===== config.mk =====
export PLATFORM = ihp-sg13g2
export DESIGN_NAME = oc_led_ctrl
export DESIGN_NICKNAME = d
export VERILOG_FILES = /design/src/rtl/oclib_pkg.sv /design/src/rtl/oclib_tick_gen.sv /design/src/rtl/oc_led_ctrl.sv
export SDC_FILE = /design/constraint.sdc
export NUM_CORES = 1
export LEC_CHECK = 0
export BUFFER_PORTS_ARGS = -buffer_cell sg13g2_buf_2
export CAP_MARGIN = 30
export CELL_PAD_IN_SITES_DETAIL_PLACEMENT = 0
export CELL_PAD_IN_SITES_GLOBAL_PLACEMENT = 2
export CORE_MARGIN = 35
export CORE_UTILIZATION = 45
export CTS_BUF_LIST = sg13g2_buf_8
export DETAILED_ROUTE_END_ITERATION = 12
export PLACE_DENSITY = 0.95
export RECOVER_POWER = 50
export REMOVE_ABC_BUFFERS = 1
export SLEW_MARGIN = 20
export SYNTH_ARGS = -nofsm -noshare
export SYNTH_HDL_FRONTEND = slang
export SYNTH_SLANG_ARGS = --single-unit
export TNS_END_PERCENT = 10

===== constraint.sdc =====
create_clock -name clock -period 4.05 [get_ports clock]
set_input_delay 0.405 -clock clock [delete_from_list [all_inputs] [get_ports clock]]
set_output_delay 0.405 -clock clock [all_outputs]
set_load 0.01 [all_outputs]

===== src/rtl/oclib_pkg.sv =====
// Shared LED-controller types, mode codes and heartbeat timing constants.
package oclib_pkg;

    localparam int unsigned ModeW         = 3;
    localparam int unsigned HbCntW        = 10;
    localparam int unsigned HbPeriodTicks = 1000;
    localparam int unsigned HbPulse0End   = 100;
    localparam int unsigned HbPulse1Start = 200;
    localparam int unsigned HbPulse1End   = 300;

    typedef enum logic [ModeW-1:0] {
        MODE_OFF       = 3'd0,
        MODE_ON        = 3'd1,
        MODE_BLINK     = 3'd2,
        MODE_PWM       = 3'd3,
        MODE_HEARTBEAT = 3'd4
    } led_mode_e;

    // Double-pulse heartbeat: lit during ticks 0-99 and 200-299 of each period.
    function automatic logic hb_on(input logic [HbCntW-1:0] cnt);
        return (cnt < HbCntW'(HbPulse0End)) ||
               ((cnt >= HbCntW'(HbPulse1Start)) && (cnt < HbCntW'(HbPulse1End)));
    endfunction

endpackage


===== src/rtl/oclib_tick_gen.sv =====
// Timebase prescaler: one-cycle tick every ClockHz/TickHz clocks.
module oclib_tick_gen #(
    parameter int unsigned ClockHz = 100_000_000,
    parameter int unsigned TickHz  = 1000
) (
    input  logic clock,
    input  logic resetN,
    output logic tick
);

    localparam int unsigned Div  = ((ClockHz / TickHz) > 0) ? (ClockHz / TickHz) : 1;
    localparam int unsigned CntW = (Div > 1) ? $clog2(Div) : 1;
    localparam logic [CntW-1:0] Term = CntW'(Div - 1);

    logic [CntW-1:0] cnt_q, cnt_d;
    logic            tick_q, tick_d;

    // Next count; tick is high while the count sits at its terminal value.
    always_comb begin
        cnt_d  = (cnt_q == Term) ? '0 : cnt_q + CntW'(1);
        tick_d = (cnt_d == Term);
    end

    // Prescaler state.
    always_ff @(posedge clock) begin
        if (!resetN) begin
            cnt_q  <= '0;
            tick_q <= 1'b0;
        end else begin
            cnt_q  <= cnt_d;
            tick_q <= tick_d;
        end
    end

    assign tick = tick_q;

endmodule


===== src/rtl/oc_led_ctrl.sv =====
// Multi-LED controller: per-LED OFF/ON/BLINK/PWM/HEARTBEAT modes with attention override.
module oc_led_ctrl
    import oclib_pkg::*;
#(
    parameter int unsigned         LedCount       = 3,
    parameter int unsigned         ClockHz        = 100_000_000,
    parameter int unsigned         TickHz         = 1000,
    parameter int unsigned         PwmBits        = 8,
    parameter int unsigned         BlinkHalfTicks = 250,
    parameter logic [LedCount-1:0] ResetPattern   = {LedCount{1'b1}}
) (
    input  logic                                          clock,
    input  logic                                          resetN,
    input  logic                                          cfgValid,
    output logic                                          cfgReady,
    input  logic [((LedCount > 1) ? $clog2(LedCount) : 1)-1:0] cfgLed,
    input  logic [ModeW-1:0]                              cfgMode,
    input  logic [PwmBits-1:0]                            cfgLevel,
    output logic                                          cfgError,
    input  logic                                          attn,
    output logic [LedCount-1:0]                           ledOut
);

    localparam int unsigned BlinkW = (BlinkHalfTicks > 1) ? $clog2(BlinkHalfTicks) : 1;
    localparam logic [BlinkW-1:0] BlinkTerm = BlinkW'(BlinkHalfTicks - 1);
    localparam logic [HbCntW-1:0] HbTerm    = HbCntW'(HbPeriodTicks - 1);

    logic                tick;
    logic [BlinkW-1:0]   blink_cnt_q, blink_cnt_d;
    logic                blink_phase_q, blink_phase_d;
    logic [HbCntW-1:0]   hb_cnt_q, hb_cnt_d;
    logic [PwmBits-1:0]  pwm_cnt_q, pwm_cnt_d;
    logic [ModeW-1:0]    mode_q  [LedCount];
    logic [ModeW-1:0]    mode_d  [LedCount];
    logic [PwmBits-1:0]  level_q [LedCount];
    logic [PwmBits-1:0]  level_d [LedCount];
    logic                cfg_error_q, cfg_error_d;
    logic [LedCount-1:0] led_q, led_d;
    logic [LedCount-1:0] mode_on;
    logic                wr_accept;
    logic                wr_in_range;

    oclib_tick_gen #(
        .ClockHz(ClockHz),
        .TickHz (TickHz)
    ) u_tick_gen (
        .clock (clock),
        .resetN(resetN),
        .tick  (tick)
    );

    // Ready tracks reset directly so the first cycle out of reset can accept a write.
    assign cfgReady = resetN;

    // Counters, config write decode and per-LED output function.
    always_comb begin
        blink_cnt_d   = blink_cnt_q;
        blink_phase_d = blink_phase_q;
        hb_cnt_d      = hb_cnt_q;
        pwm_cnt_d     = pwm_cnt_q + PwmBits'(1);
        mode_d        = mode_q;
        level_d       = level_q;
        mode_on       = '0;

        if (tick) begin
            if (blink_cnt_q == BlinkTerm) begin
                blink_cnt_d   = '0;
                blink_phase_d = ~blink_phase_q;
            end else begin
                blink_cnt_d = blink_cnt_q + BlinkW'(1);
            end
            hb_cnt_d = (hb_cnt_q == HbTerm) ? '0 : hb_cnt_q + HbCntW'(1);
        end

        wr_accept   = cfgValid && cfgReady;
        wr_in_range = (32'(cfgLed) < LedCount);
        cfg_error_d = wr_accept && !wr_in_range;

        for (int unsigned i = 0; i < LedCount; i++) begin
            if (wr_accept && wr_in_range && (32'(cfgLed) == i)) begin
                mode_d[i]  = cfgMode;
                level_d[i] = cfgLevel;
            end
            case (led_mode_e'(mode_q[i]))
                MODE_ON:        mode_on[i] = 1'b1;
                MODE_BLINK:     mode_on[i] = blink_phase_q;
                MODE_PWM:       mode_on[i] = (pwm_cnt_q < level_q[i]);
                MODE_HEARTBEAT: mode_on[i] = hb_on(hb_cnt_q);
                default:        mode_on[i] = 1'b0;
            endcase
        end

        led_d = mode_on | {LedCount{attn}};
    end

    // State registers with synchronous active-low reset.
    always_ff @(posedge clock) begin
        if (!resetN) begin
            blink_cnt_q   <= '0;
            blink_phase_q <= 1'b1;
            hb_cnt_q      <= '0;
            pwm_cnt_q     <= '0;
            cfg_error_q   <= 1'b0;
            led_q         <= ResetPattern;
            for (int unsigned i = 0; i < LedCount; i++) begin
                mode_q[i]  <= ResetPattern[i] ? MODE_ON : MODE_OFF;
                level_q[i] <= '1;
            end
        end else begin
            blink_cnt_q   <= blink_cnt_d;
            blink_phase_q <= blink_phase_d;
            hb_cnt_q      <= hb_cnt_d;
            pwm_cnt_q     <= pwm_cnt_d;
            cfg_error_q   <= cfg_error_d;
            led_q         <= led_d;
            mode_q        <= mode_d;
            level_q       <= level_d;
        end
    end

    assign cfgError = cfg_error_q;
    assign ledOut   = led_q;

endmodule


==> results.sh, run 1 <==
export IMPL_drv_fanout=1
export IMPL_clk_path_buf_depth=2
export IMPL_wl_per_cell_um=21.3
export IMPL_cts_sinks=82
export IMPL_r2r_slack_ps=2610
export IMPL_whs_ps=312
export IMPL_final_cell_mix="nand2_1, dfrbpq_1, tiehi"
export IMPL_synthMuxAreaShare=0
export IMPL_postPlaceCellArea_mm2=0.00829
export IMPL_antenna_found_initial=0
export IMPL_synth_area_per_cell_um2=15.8
export IMPL_cts_root_buf="buf_8"
export IMPL_synth_seq_cells=82
export IMPL_drtIter0Drc=105
export IMPL_synthSimpleGateAreaFrac=0.286
export IMPL_rsz0062_at_grt="false"
export IMPL_arrival_ps=1550
export IMPL_synthTopCellsByArea="dfrbpq_1, nand2_1, nor2_1"
export IMPL_max_stage_delay_ps=280
export IMPL_setup_violations=0
export IMPL_fin_util=0.541
export IMPL_cp_slowest_cell="nand4_1"
export IMPL_slew_viol_final=0
export IMPL_stdcell_area_mm2=0.00875
export IMPL_p_per_area_mw_per_mm2=192
export IMPL_r2r_cells=6
export IMPL_hpwl_um=9860
export IMPL_p_sw_uw=272
export IMPL_dr_total_vias=3258
export IMPL_maxCapViolCount=0
export IMPL_crit_type="register to register"
export IMPL_tapCellCount=0
export IMPL_hold_violations=0
export IMPL_combPwrFrac=0.035
export IMPL_viasPerCell=5.39
export IMPL_fin_total_pwr_mw=1.68
export IMPL_clk_pin_slew_ps=30
export IMPL_grtUsageTotal=0.0455
export IMPL_row_count=33
export IMPL_die_h_um=200
export IMPL_cp_data_required_time_ps=4150
export IMPL_worst_pin_slew_ps=473
export IMPL_h_tree_depth=4
export IMPL_grt_pass1_vias=3381
export IMPL_drt_wl_total_um=12900
export IMPL_synth_comb_area_leader="simple AND/OR/NAND/NOR gates"
export IMPL_drive_above_1_share=0.0579
export IMPL_ys_seq_area_frac=0.528
export IMPL_fmax_ghz=0.694
export IMPL_hold_class="register to register"
export IMPL_place_ws_ps=2570
export IMPL_area_delta_synth_final_pct=15.0
export IMPL_ant_nets=0
export IMPL_finalCritPeriodShare=0.356
export IMPL_swShare=0.161
export IMPL_leakage_nw=489
export IMPL_p_int_mw=1.41
export IMPL_grt_pass1_wl_um=20700
export IMPL_fin_skew_ps=3.40
export IMPL_setup_tns_ps=0
export IMPL_grt_overflow_total=0
export IMPL_die_area_mm2=0.0400
export IMPL_fin_crit_ps=1440
export IMPL_num_fill_cells=952
export IMPL_end_kind="register"
export IMPL_setup_ws_ps=2610
export IMPL_sequentialPowerShare=0.644
export IMPL_core_mm2=0.0162
export IMPL_yosys_warnings=1
export IMPL_die_w_um=200
export IMPL_postCtsHoldBufs=0
export IMPL_fin_cells=605
export IMPL_start_util=0.471
export IMPL_place_congestion=0.476
export IMPL_drc_errors=0
export IMPL_port_buffers=21
export IMPL_clock_power_share=0.321
export IMPL_r2r_start="u_tick_gen.cnt_q[0]"
export IMPL_layout_commonest_cell="nand2_1"
export IMPL_num_antenna_cells=0
export IMPL_syn_inst=481
export IMPL_postCtsSetupRepairBufs=0
export IMPL_grt_max_degree=17
export IMPL_worstPathCellList="nand4_1 > nor4_2 > and3_1 > nand3_1 > nor2b_1 > nor3_2"
export IMPL_cts_resized_gates=0
export IMPL_cp_start_kind="register"
export IMPL_drt_pre_antenna_iters=4
export IMPL_synth_compound_gate_area_share=0.0641
export IMPL_crit_start="u_tick_gen.cnt_q[0]"
export IMPL_max_slew_margin=0.811
export IMPL_dp_cells=574
export IMPL_timing_rr_end="u_tick_gen.tick"
export IMPL_violations="fanout limit"
export IMPL_syn_area_mm2=0.00761
export IMPL_clk_latency_ps=230
export IMPL_synthFlopType="dfrbpq_1"
export IMPL_cts_buffers=17
export IMPL_layout_nets=610
export IMPL_yosysTopAreaCellShare=0.528
export IMPL_status="complete, but fails checks"
export IMPL_crit_end="u_tick_gen.tick"
export IMPL_vdd_drop_max_mv=3.62
export IMPL_yosys_area_top_type="dfrbpq_1"
export IMPL_path_max_fanout=6
export IMPL_io_pins=22
export IMPL_cts_tree="done"
export IMPL_yosysUniqueCellTypes=29
export IMPL_synth_xor_area_share=0.0763
[cell usage after synthesis (all sizes together) (2+ instances only)]
cell type  instances
buf               27
nor3              10
nand3             41
dfrbpq            82
nand4             10
nand3b             2
nor2b             13
or2                5
inv               20
xnor2             22
nor2              61
a22oi              3
xor2              18
a221oi             5
nand2b            19
a21o               3
and2               2
a21oi             21
nor4               5
o21ai             17
nand2             92
[flip-flops by register name, indices dropped and copies added (netlist names)]
signal            cells
hb_cnt_q             10
cfgError              1
blink_phase_q         1
pwm_cnt_q             8
u_tick_gen.tick       1
level_q              24
blink_cnt_q           8
ledOut                3
mode_q                9
u_tick_gen.cnt_q     17
[critical path, delay by kind of cell, from the launching register on]
kind             cells  cell delay [ps]
and+or+nand+nor      6             1080
DFF                  1              240
[worst min-delay path by stage]
stage                   start             end  slack, ps  cells after the start
3_3_place_gp   blink_cnt_q[7]  blink_cnt_q[7]        300                      2
6_report           level_q[5]      level_q[5]        310                      2
2_1_floorplan  blink_cnt_q[7]  blink_cnt_q[7]        290                      2
5_1_grt             mode_q[8]       mode_q[8]        330                      2
4_1_cts            level_q[5]      level_q[5]        320                      2
3_5_place_dp        mode_q[8]       mode_q[8]        310                      2
[cell families (layout without fill, tap and decap cells)]
kind of cell / after synthesis / count (layout)
xor gates and xnor gates: 40 / 40
and+or+nand+nor: 262 / 262
other: 1 / 82
AOI/OAI and AO/OA: 49 / 49
DFF: 82 / 82
buffers and inverters: 47 / 90
[per-layer routing]
| layer | vias up | global-route usage | wire (um) |
|---|---|---|---|
| Metal1 | 1794 | - | - |
| Metal2 | 1427 | 0.113 | 7040 |
| Metal3 | 37 | 0.0731 | 5620 |
| Metal4 | 0 | 0 | 240 |
| Metal5 | - | 0 | 0 |
[power groups by stage]
stage               clock, mW  sequential [mW]  combinational (mW)
floorplan                   0             1.09              0.0346
global placement            0             1.09              0.0576
detailed placement          0             1.09              0.0584
CTS                     0.552             1.08              0.0586
global route            0.584             1.08              0.0671
finish                  0.541             1.08              0.0587
[layout make-up]
class / count / area (um^2) / share of cell area
clock buffer: 17 / 401 / 0.0458
clock inverter: 14 / 76.2 / 0.00871
multi-input combinational: 351 / 3240 / 0.370
inverter: 20 / 109 / 0.0124
sequential: 82 / 4020 / 0.459
tie: 82 / 595 / 0.0680
timing repair buffer: 39 / 308 / 0.0353
(Power assumes the default switching activity.)
==> run 2, diff against run 1 <==
--- a/config.mk
+++ b/config.mk
@@ -10,10 +10,10 @@
 export CELL_PAD_IN_SITES_DETAIL_PLACEMENT = 0
 export CELL_PAD_IN_SITES_GLOBAL_PLACEMENT = 2
 export CORE_MARGIN = 35
-export CORE_UTILIZATION = 45
+export CORE_UTILIZATION = 38
 export CTS_BUF_LIST = sg13g2_buf_8
 export DETAILED_ROUTE_END_ITERATION = 12
-export PLACE_DENSITY = 0.95
+export PLACE_DENSITY = 0.92
 export RECOVER_POWER = 50
 export REMOVE_ABC_BUFFERS = 1
 export SLEW_MARGIN = 20
==> constraint.sdc (replaced) <==
create_clock -name clock -period 1.16 [get_ports clock]
set_input_delay 0.116 -clock clock [delete_from_list [all_inputs] [get_ports clock]]
set_output_delay 0.116 -clock clock [all_outputs]
set_load 0.01 [all_outputs]
==> results.sh, run 2 (synthesized netlist as in run 1, its figures left out) <==
export IMPL_status="complete, but fails checks"
export IMPL_violations="fanout limit"
export IMPL_r2r_slack_ps=40
export IMPL_drc_errors=0
export IMPL_ant_nets=0
export IMPL_tapCellCount=0
export IMPL_cts_buffers=17
export IMPL_holdPathEnd="mode_q[4]"
export IMPL_fmax_ghz=0.895
export IMPL_cp_slowest_cell="dfrbpq_2"
export IMPL_top_regs="level_q x24, u_tick_gen.cnt_q x17, hb_cnt_q x10"
export IMPL_place_congestion=0.471
export IMPL_die_w_um=211
export IMPL_arrival_ps=1220
export IMPL_end_kind="register"
export IMPL_fin_total_pwr_mw=5.88
export IMPL_timing_rr_end="ledOut[0]"
export IMPL_drt_wl_total_um=13200
export IMPL_drtIter0Drc=117
export IMPL_sequentialPowerShare=0.643
export IMPL_p_per_area_mw_per_mm2=655
export IMPL_clock_power_share=0.320
export IMPL_port_buffers=21
export IMPL_max_slew_margin=0.910
export IMPL_fin_cells=632
export IMPL_combPwrFrac=0.037
export IMPL_drv_fanout=1
export IMPL_wl_per_cell_um=21.0
export IMPL_num_fill_cells=1166
export IMPL_die_h_um=211
export IMPL_worst_pin_slew_ps=226
export IMPL_finalCritPeriodShare=0.963
export IMPL_p_sw_uw=943
export IMPL_layout_commonest_cell="nand2_1"
export IMPL_hold_violations=0
export IMPL_path_delay_family="compound AO/OA/AOI/OAI gates"
export IMPL_cp_start_kind="register"
export IMPL_grt_pass1_wl_um=21000
export IMPL_cts_sinks=82
export IMPL_antenna_found_initial=0
export IMPL_layout_nets=637
export IMPL_path_max_fanout=7
export IMPL_rsz0062_at_grt="true"
export IMPL_cp_num_buf_inv=1
export IMPL_clk_latency_ps=230
export IMPL_p_int_mw=4.93
export IMPL_grtUsageTotal=0.0401
export IMPL_die_area_mm2=0.0447
export IMPL_hpwl_um=10200
export IMPL_largest_register_ffs=24
export IMPL_postCtsHoldBufs=0
export IMPL_row_count=36
export IMPL_grt_max_degree=17
export IMPL_start_util=0.396
export IMPL_swShare=0.160
export IMPL_grt_pass1_vias=3395
export IMPL_slew_viol_final=0
export IMPL_cp_data_required_time_ps=1260
export IMPL_final_cell_mix="nand2_1, tiehi, dfrbpq_1"
export IMPL_max_stage_delay_ps=220
export IMPL_metal2Wirelength_um=7240
export IMPL_h_tree_depth=4
export IMPL_hold_start="cfgMode[1]"
export IMPL_top_register="level_q"
export IMPL_leakage_nw=673
export IMPL_cts_tree="done"
export IMPL_num_antenna_cells=0
export IMPL_viasPerCell=5.18
export IMPL_clk_path_buf_depth=2
export IMPL_fin_crit_ps=1120
export IMPL_setup_violations=0
export IMPL_core_mm2=0.0192
export IMPL_area_delta_synth_final_pct=17.9
export IMPL_clk_pin_slew_ps=30
export IMPL_drive_above_1_share=0.0744
export IMPL_hold_path_depth=3
export IMPL_dr_total_vias=3276
export IMPL_worstPathCellList="a21o_1 > a21oi_2 > o21ai_1 > a221oi_1 > buf_2 > a221oi_1 > o21ai_1"
export IMPL_io_pins=22
export IMPL_dr_wl_metal4_um=114
export IMPL_crit_type="register to register"
export IMPL_fin_skew_ps=4.99
export IMPL_vdd_drop_max_mv=9.59
export IMPL_grt_overflow_total=0
export IMPL_maxCapViolCount=0
export IMPL_dp_cells=596
export IMPL_drt_pre_antenna_iters=4
export IMPL_cts_root_buf="buf_8"
export IMPL_hold_class="input pin to register"
export IMPL_r2r_start="hb_cnt_q[3]"
export IMPL_dr_wl_metal3_um=5890
export IMPL_r2r_cells=7
export IMPL_fin_util=0.467
[run 2: cell types whose count changed in the layout (fill, tap and decap cells not counted), sizes merged]
cell / previous run / this run
buf: 56 / 83
[run 2: worst max path at each step]
stage	start	slack (ps)	depth (start not counted)	end
CTS	u_tick_gen.cnt_q[2]	10	6	u_tick_gen.tick
global placement	hb_cnt_q[6]	2	6	ledOut[0]
global route	u_tick_gen.tick	-30	6	hb_cnt_q[8]
detailed placement	hb_cnt_q[6]	10	6	ledOut[2]
finish	hb_cnt_q[3]	40	7	ledOut[0]
floorplan	u_tick_gen.cnt_q[0]	-100	6	u_tick_gen.cnt_q[16]
[run 2: power groups by stage]
stage	clock (mW)	combinational, mW	sequential, mW
after global routing	2.03	0.245	3.78
after CTS	1.92	0.217	3.78
final	1.88	0.216	3.78
after global placement	0	0.213	3.81
after floorplan	0	0.121	3.81
after detailed placement	0	0.216	3.81
[run 2: repair_timing]
| item | CTS | global route |
|---|---|---|
| pin swaps | 1 | 11 |
| hold endpoints to repair | 0 | 0 |
| endpoints found under the setup margin | 5 | 16 |
| setup buffers | 1 | 4 |
| gates resized for setup | 1 | 7 |
[run 2: layer usage]
| metal | vias up | GRT usage | share of wire |
|---|---|---|---|
| Metal1 | 1845 | - | - |
| Metal2 | 1397 | 0.0963 | 0.55 |
| Metal3 | 34 | 0.0669 | 0.44 |
| Metal4 | 0 | 0.0000961 | 0.0086 |
| Metal5 | - | 0 | 0 |
[run 2: worst register-to-register path, delay by kind of cell, from the launching register on]
family | cells | stage delay [ps]
AO/OA/AOI/OAI | 6 | 660
buffers and inverters | 1 | 120
flip-flops | 1 | 220
[run 2: metrics by stage]
stage | worst slack [ps] | cell area (um^2) | hold WS (ps) | TNS, ps
floorplan | -101 | 7970 | 180 | -289
global placement | 1.93 | 8460 | 298 | 0
detailed placement | 9.63 | 8460 | 307 | 0
CTS | 13.6 | 8940 | 59.6 | 0
global route | -34.0 | 8970 | 67.2 | -162
finish | 43.0 | 8970 | 72.0 | 0
[run 2: cell type report]
type,count,area [um^2],area share
Clock inverter,14,76.2,0.00850
Timing Repair Buffer,66,513,0.0572
Inverter,20,109,0.0121
Tie cell,82,595,0.0663
Multi-Input combinational cell,351,3250,0.363
Clock buffer,17,401,0.0447
Sequential cell,82,4020,0.448
==> run 3, diff against run 2 <==
--- a/config.mk
+++ b/config.mk
@@ -5,12 +5,14 @@
 export SDC_FILE = /design/constraint.sdc
 export NUM_CORES = 1
 export LEC_CHECK = 0
+export ABC_AREA = 1
+export ABC_CLOCK_PERIOD_IN_PS = 1160
 export BUFFER_PORTS_ARGS = -buffer_cell sg13g2_buf_2
 export CAP_MARGIN = 30
 export CELL_PAD_IN_SITES_DETAIL_PLACEMENT = 0
 export CELL_PAD_IN_SITES_GLOBAL_PLACEMENT = 2
 export CORE_MARGIN = 35
-export CORE_UTILIZATION = 38
+export CORE_UTILIZATION = 37
 export CTS_BUF_LIST = sg13g2_buf_8
 export DETAILED_ROUTE_END_ITERATION = 12
 export PLACE_DENSITY = 0.92
==> results.sh, run 3 <==
export IMPL_cts_buffers=17
export IMPL_fin_cells=685
export IMPL_io_pins=22
export IMPL_synth_seq_cells=82
export IMPL_fmax_ghz=0.715
export IMPL_syn_inst=489
export IMPL_arrival_ps=1500
export IMPL_row_count=36
export IMPL_cts_sinks=82
export IMPL_grt_overflow_total=0
export IMPL_fin_skew_ps=3.12
export IMPL_wl_per_cell_um=18.2
export IMPL_cts_tree="done"
export IMPL_top_regs="level_q x24, u_tick_gen.cnt_q x17, hb_cnt_q x10"
export IMPL_drive_above_1_share=0.112
export IMPL_postCtsHoldBufs=0
export IMPL_cp_start_kind="register"
export IMPL_area_delta_synth_final_pct=25.4
export IMPL_ys_seq_area_frac=0.550
export IMPL_die_w_um=210
export IMPL_yosys_top_cells_count="inv_1, dfrbpq_1, nor2_1, nand2_1, o21ai_1"
export IMPL_status="complete, but fails checks"
export IMPL_h_tree_depth=4
export IMPL_cts_root_buf="buf_8"
export IMPL_crit_start="u_tick_gen.cnt_q[1]"
export IMPL_synthTopCellsByArea="dfrbpq_1, inv_1, o21ai_1"
export IMPL_metal2Wirelength_um=6800
export IMPL_port_buffers=21
export IMPL_layout_nets=690
export IMPL_die_h_um=210
export IMPL_tapCellCount=0
export IMPL_fin_crit_ps=1400
export IMPL_drt_pre_antenna_iters=4
export IMPL_vdd_drop_max_mv=13.4
export IMPL_dr_wl_metal3_um=5470
export IMPL_synthFlopType="dfrbpq_1"
export IMPL_rsz0062_at_grt="true"
export IMPL_syn_area_mm2=0.00730
export IMPL_end_kind="register"
export IMPL_yosys_area_top_type="dfrbpq_1"
export IMPL_drt_wl_total_um=12500
export IMPL_setup_ws_ps=-240
export IMPL_cp_data_required_time_ps=1260
export IMPL_largest_register_ffs=24
export IMPL_dr_wl_metal4_um=187
export IMPL_setup_tns_ps=-1080
export IMPL_stdcell_area_mm2=0.00916
export IMPL_drv_fanout=1
export IMPL_path_max_fanout=3
export IMPL_yosys_warnings=1
export IMPL_die_area_mm2=0.0443
export IMPL_drtIter0Drc=101
export IMPL_top_register="level_q"
export IMPL_clk_latency_ps=230
export IMPL_grt_max_degree=17
export IMPL_dp_cells=652
export IMPL_maxCapViolCount=0
export IMPL_clk_path_buf_depth=2
export IMPL_yosysMostFrequentCell="inv_1"
export IMPL_finalCritPeriodShare=1.21
export IMPL_core_mm2=0.0191
export IMPL_viasPerCell=5.08
export IMPL_grtUsageTotal=0.0393
export IMPL_grt_pass1_vias=3567
export IMPL_whs_ps=67.3
export IMPL_grt_pass1_wl_um=20700
export IMPL_hold_class="input pin to register"
export IMPL_layout_commonest_cell="inv_1"
export IMPL_fin_total_pwr_mw=5.86
export IMPL_hpwl_um=9810
export IMPL_place_ws_ps=-226
export IMPL_max_slew_margin=0.909
export IMPL_hold_start="cfgLed[1]"
export IMPL_crit_type="register to register"
export IMPL_antenna_found_initial=0
export IMPL_clk_pin_slew_ps=30
export IMPL_postPlaceCellArea_mm2=0.00858
export IMPL_drc_errors=0
export IMPL_hold_violations=0
export IMPL_dr_total_vias=3481
export IMPL_yosysTopAreaCellShare=0.550
export IMPL_leakage_nw=649
export IMPL_place_congestion=0.506
export IMPL_violations="fanout limit, setup timing"
export IMPL_r2r_start="u_tick_gen.cnt_q[1]"
export IMPL_synth_area_per_cell_um2=14.9
export IMPL_num_antenna_cells=0
export IMPL_p_per_area_mw_per_mm2=640
export IMPL_setup_violations=7
export IMPL_fin_util=0.480
export IMPL_slew_viol_final=0
export IMPL_ant_nets=0
export IMPL_start_util=0.383
export IMPL_worst_pin_slew_ps=228
export IMPL_final_cell_mix="inv_1, tiehi, dfrbpq_1"
export IMPL_yosysUniqueCellTypes=24
[run 3: final cells by class]
class	count	area, um^2
clock buffer	17	401
clock inverter	14	76.2
fill	1190	9920
inverter	89	486
multi-input combinational	305	2770
sequential	82	4030
tie	82	595
timing repair buffer	96	798
[run 3: path summary, 6_finish.rpt]
kind	end	slack [ps]	cells past startpoint
hold / removal	cfgError	70	3
setup reg to reg	u_tick_gen.tick	-240	11
hold reg to reg	level_q[0]	300	2
setup / recovery	u_tick_gen.tick	-240	11
[run 3: worst max-delay path: stages (launching register included)]
cell,delay (ps)
dfrbpq_2,190
nand2_2,60
nor2_2,80
nand4_1,140
nor3_2,140
nand4_1,180
buf_1,120
nand2_1,50
nand2_1,70
nor3_2,90
nand3_1,100
nor2_1,60
[run 3: timing repair]
| action | 4_1_cts | 5_1_grt |
|---|---|---|
| pin swaps | 1 | 2 |
| resized for setup | 1 | 24 |
| setup buffers | 0 | 2 |
| endpoints found under the setup margin | 7 | 21 |
| endpoints found under the hold margin | 0 | 0 |
[run 3: cells by family (layout without fill, tap and decap cells)]
kind of cell           count (synthesis)  after routing  synth area share
XOR/XNOR                               4              4           0.00795
AND/OR/NAND/NOR                      188            188             0.216
flip-flops                            82             82             0.550
buffers and inverters                101            216            0.0783
other                                  1             82          0.000994
AO/OA/AOI/OAI                        113            113             0.147
[run 3: per-layer routing]
| layer | track usage | part of all wire | up-vias |
|---|---|---|---|
| Metal1 | - | - | 1981 |
| Metal2 | 0.0932 | 0.55 | 1453 |
| Metal3 | 0.0658 | 0.44 | 47 |
| Metal4 | 0.000580 | 0.015 | 0 |
| Metal5 | 0 | 0 | - |
[run 3: where the power goes]
group	total (mW)	internal (mW)	switching, mW
registers	3.78	3.76	0.0205
logic	0.208	0.0694	0.139
clock network	1.87	1.10	0.767
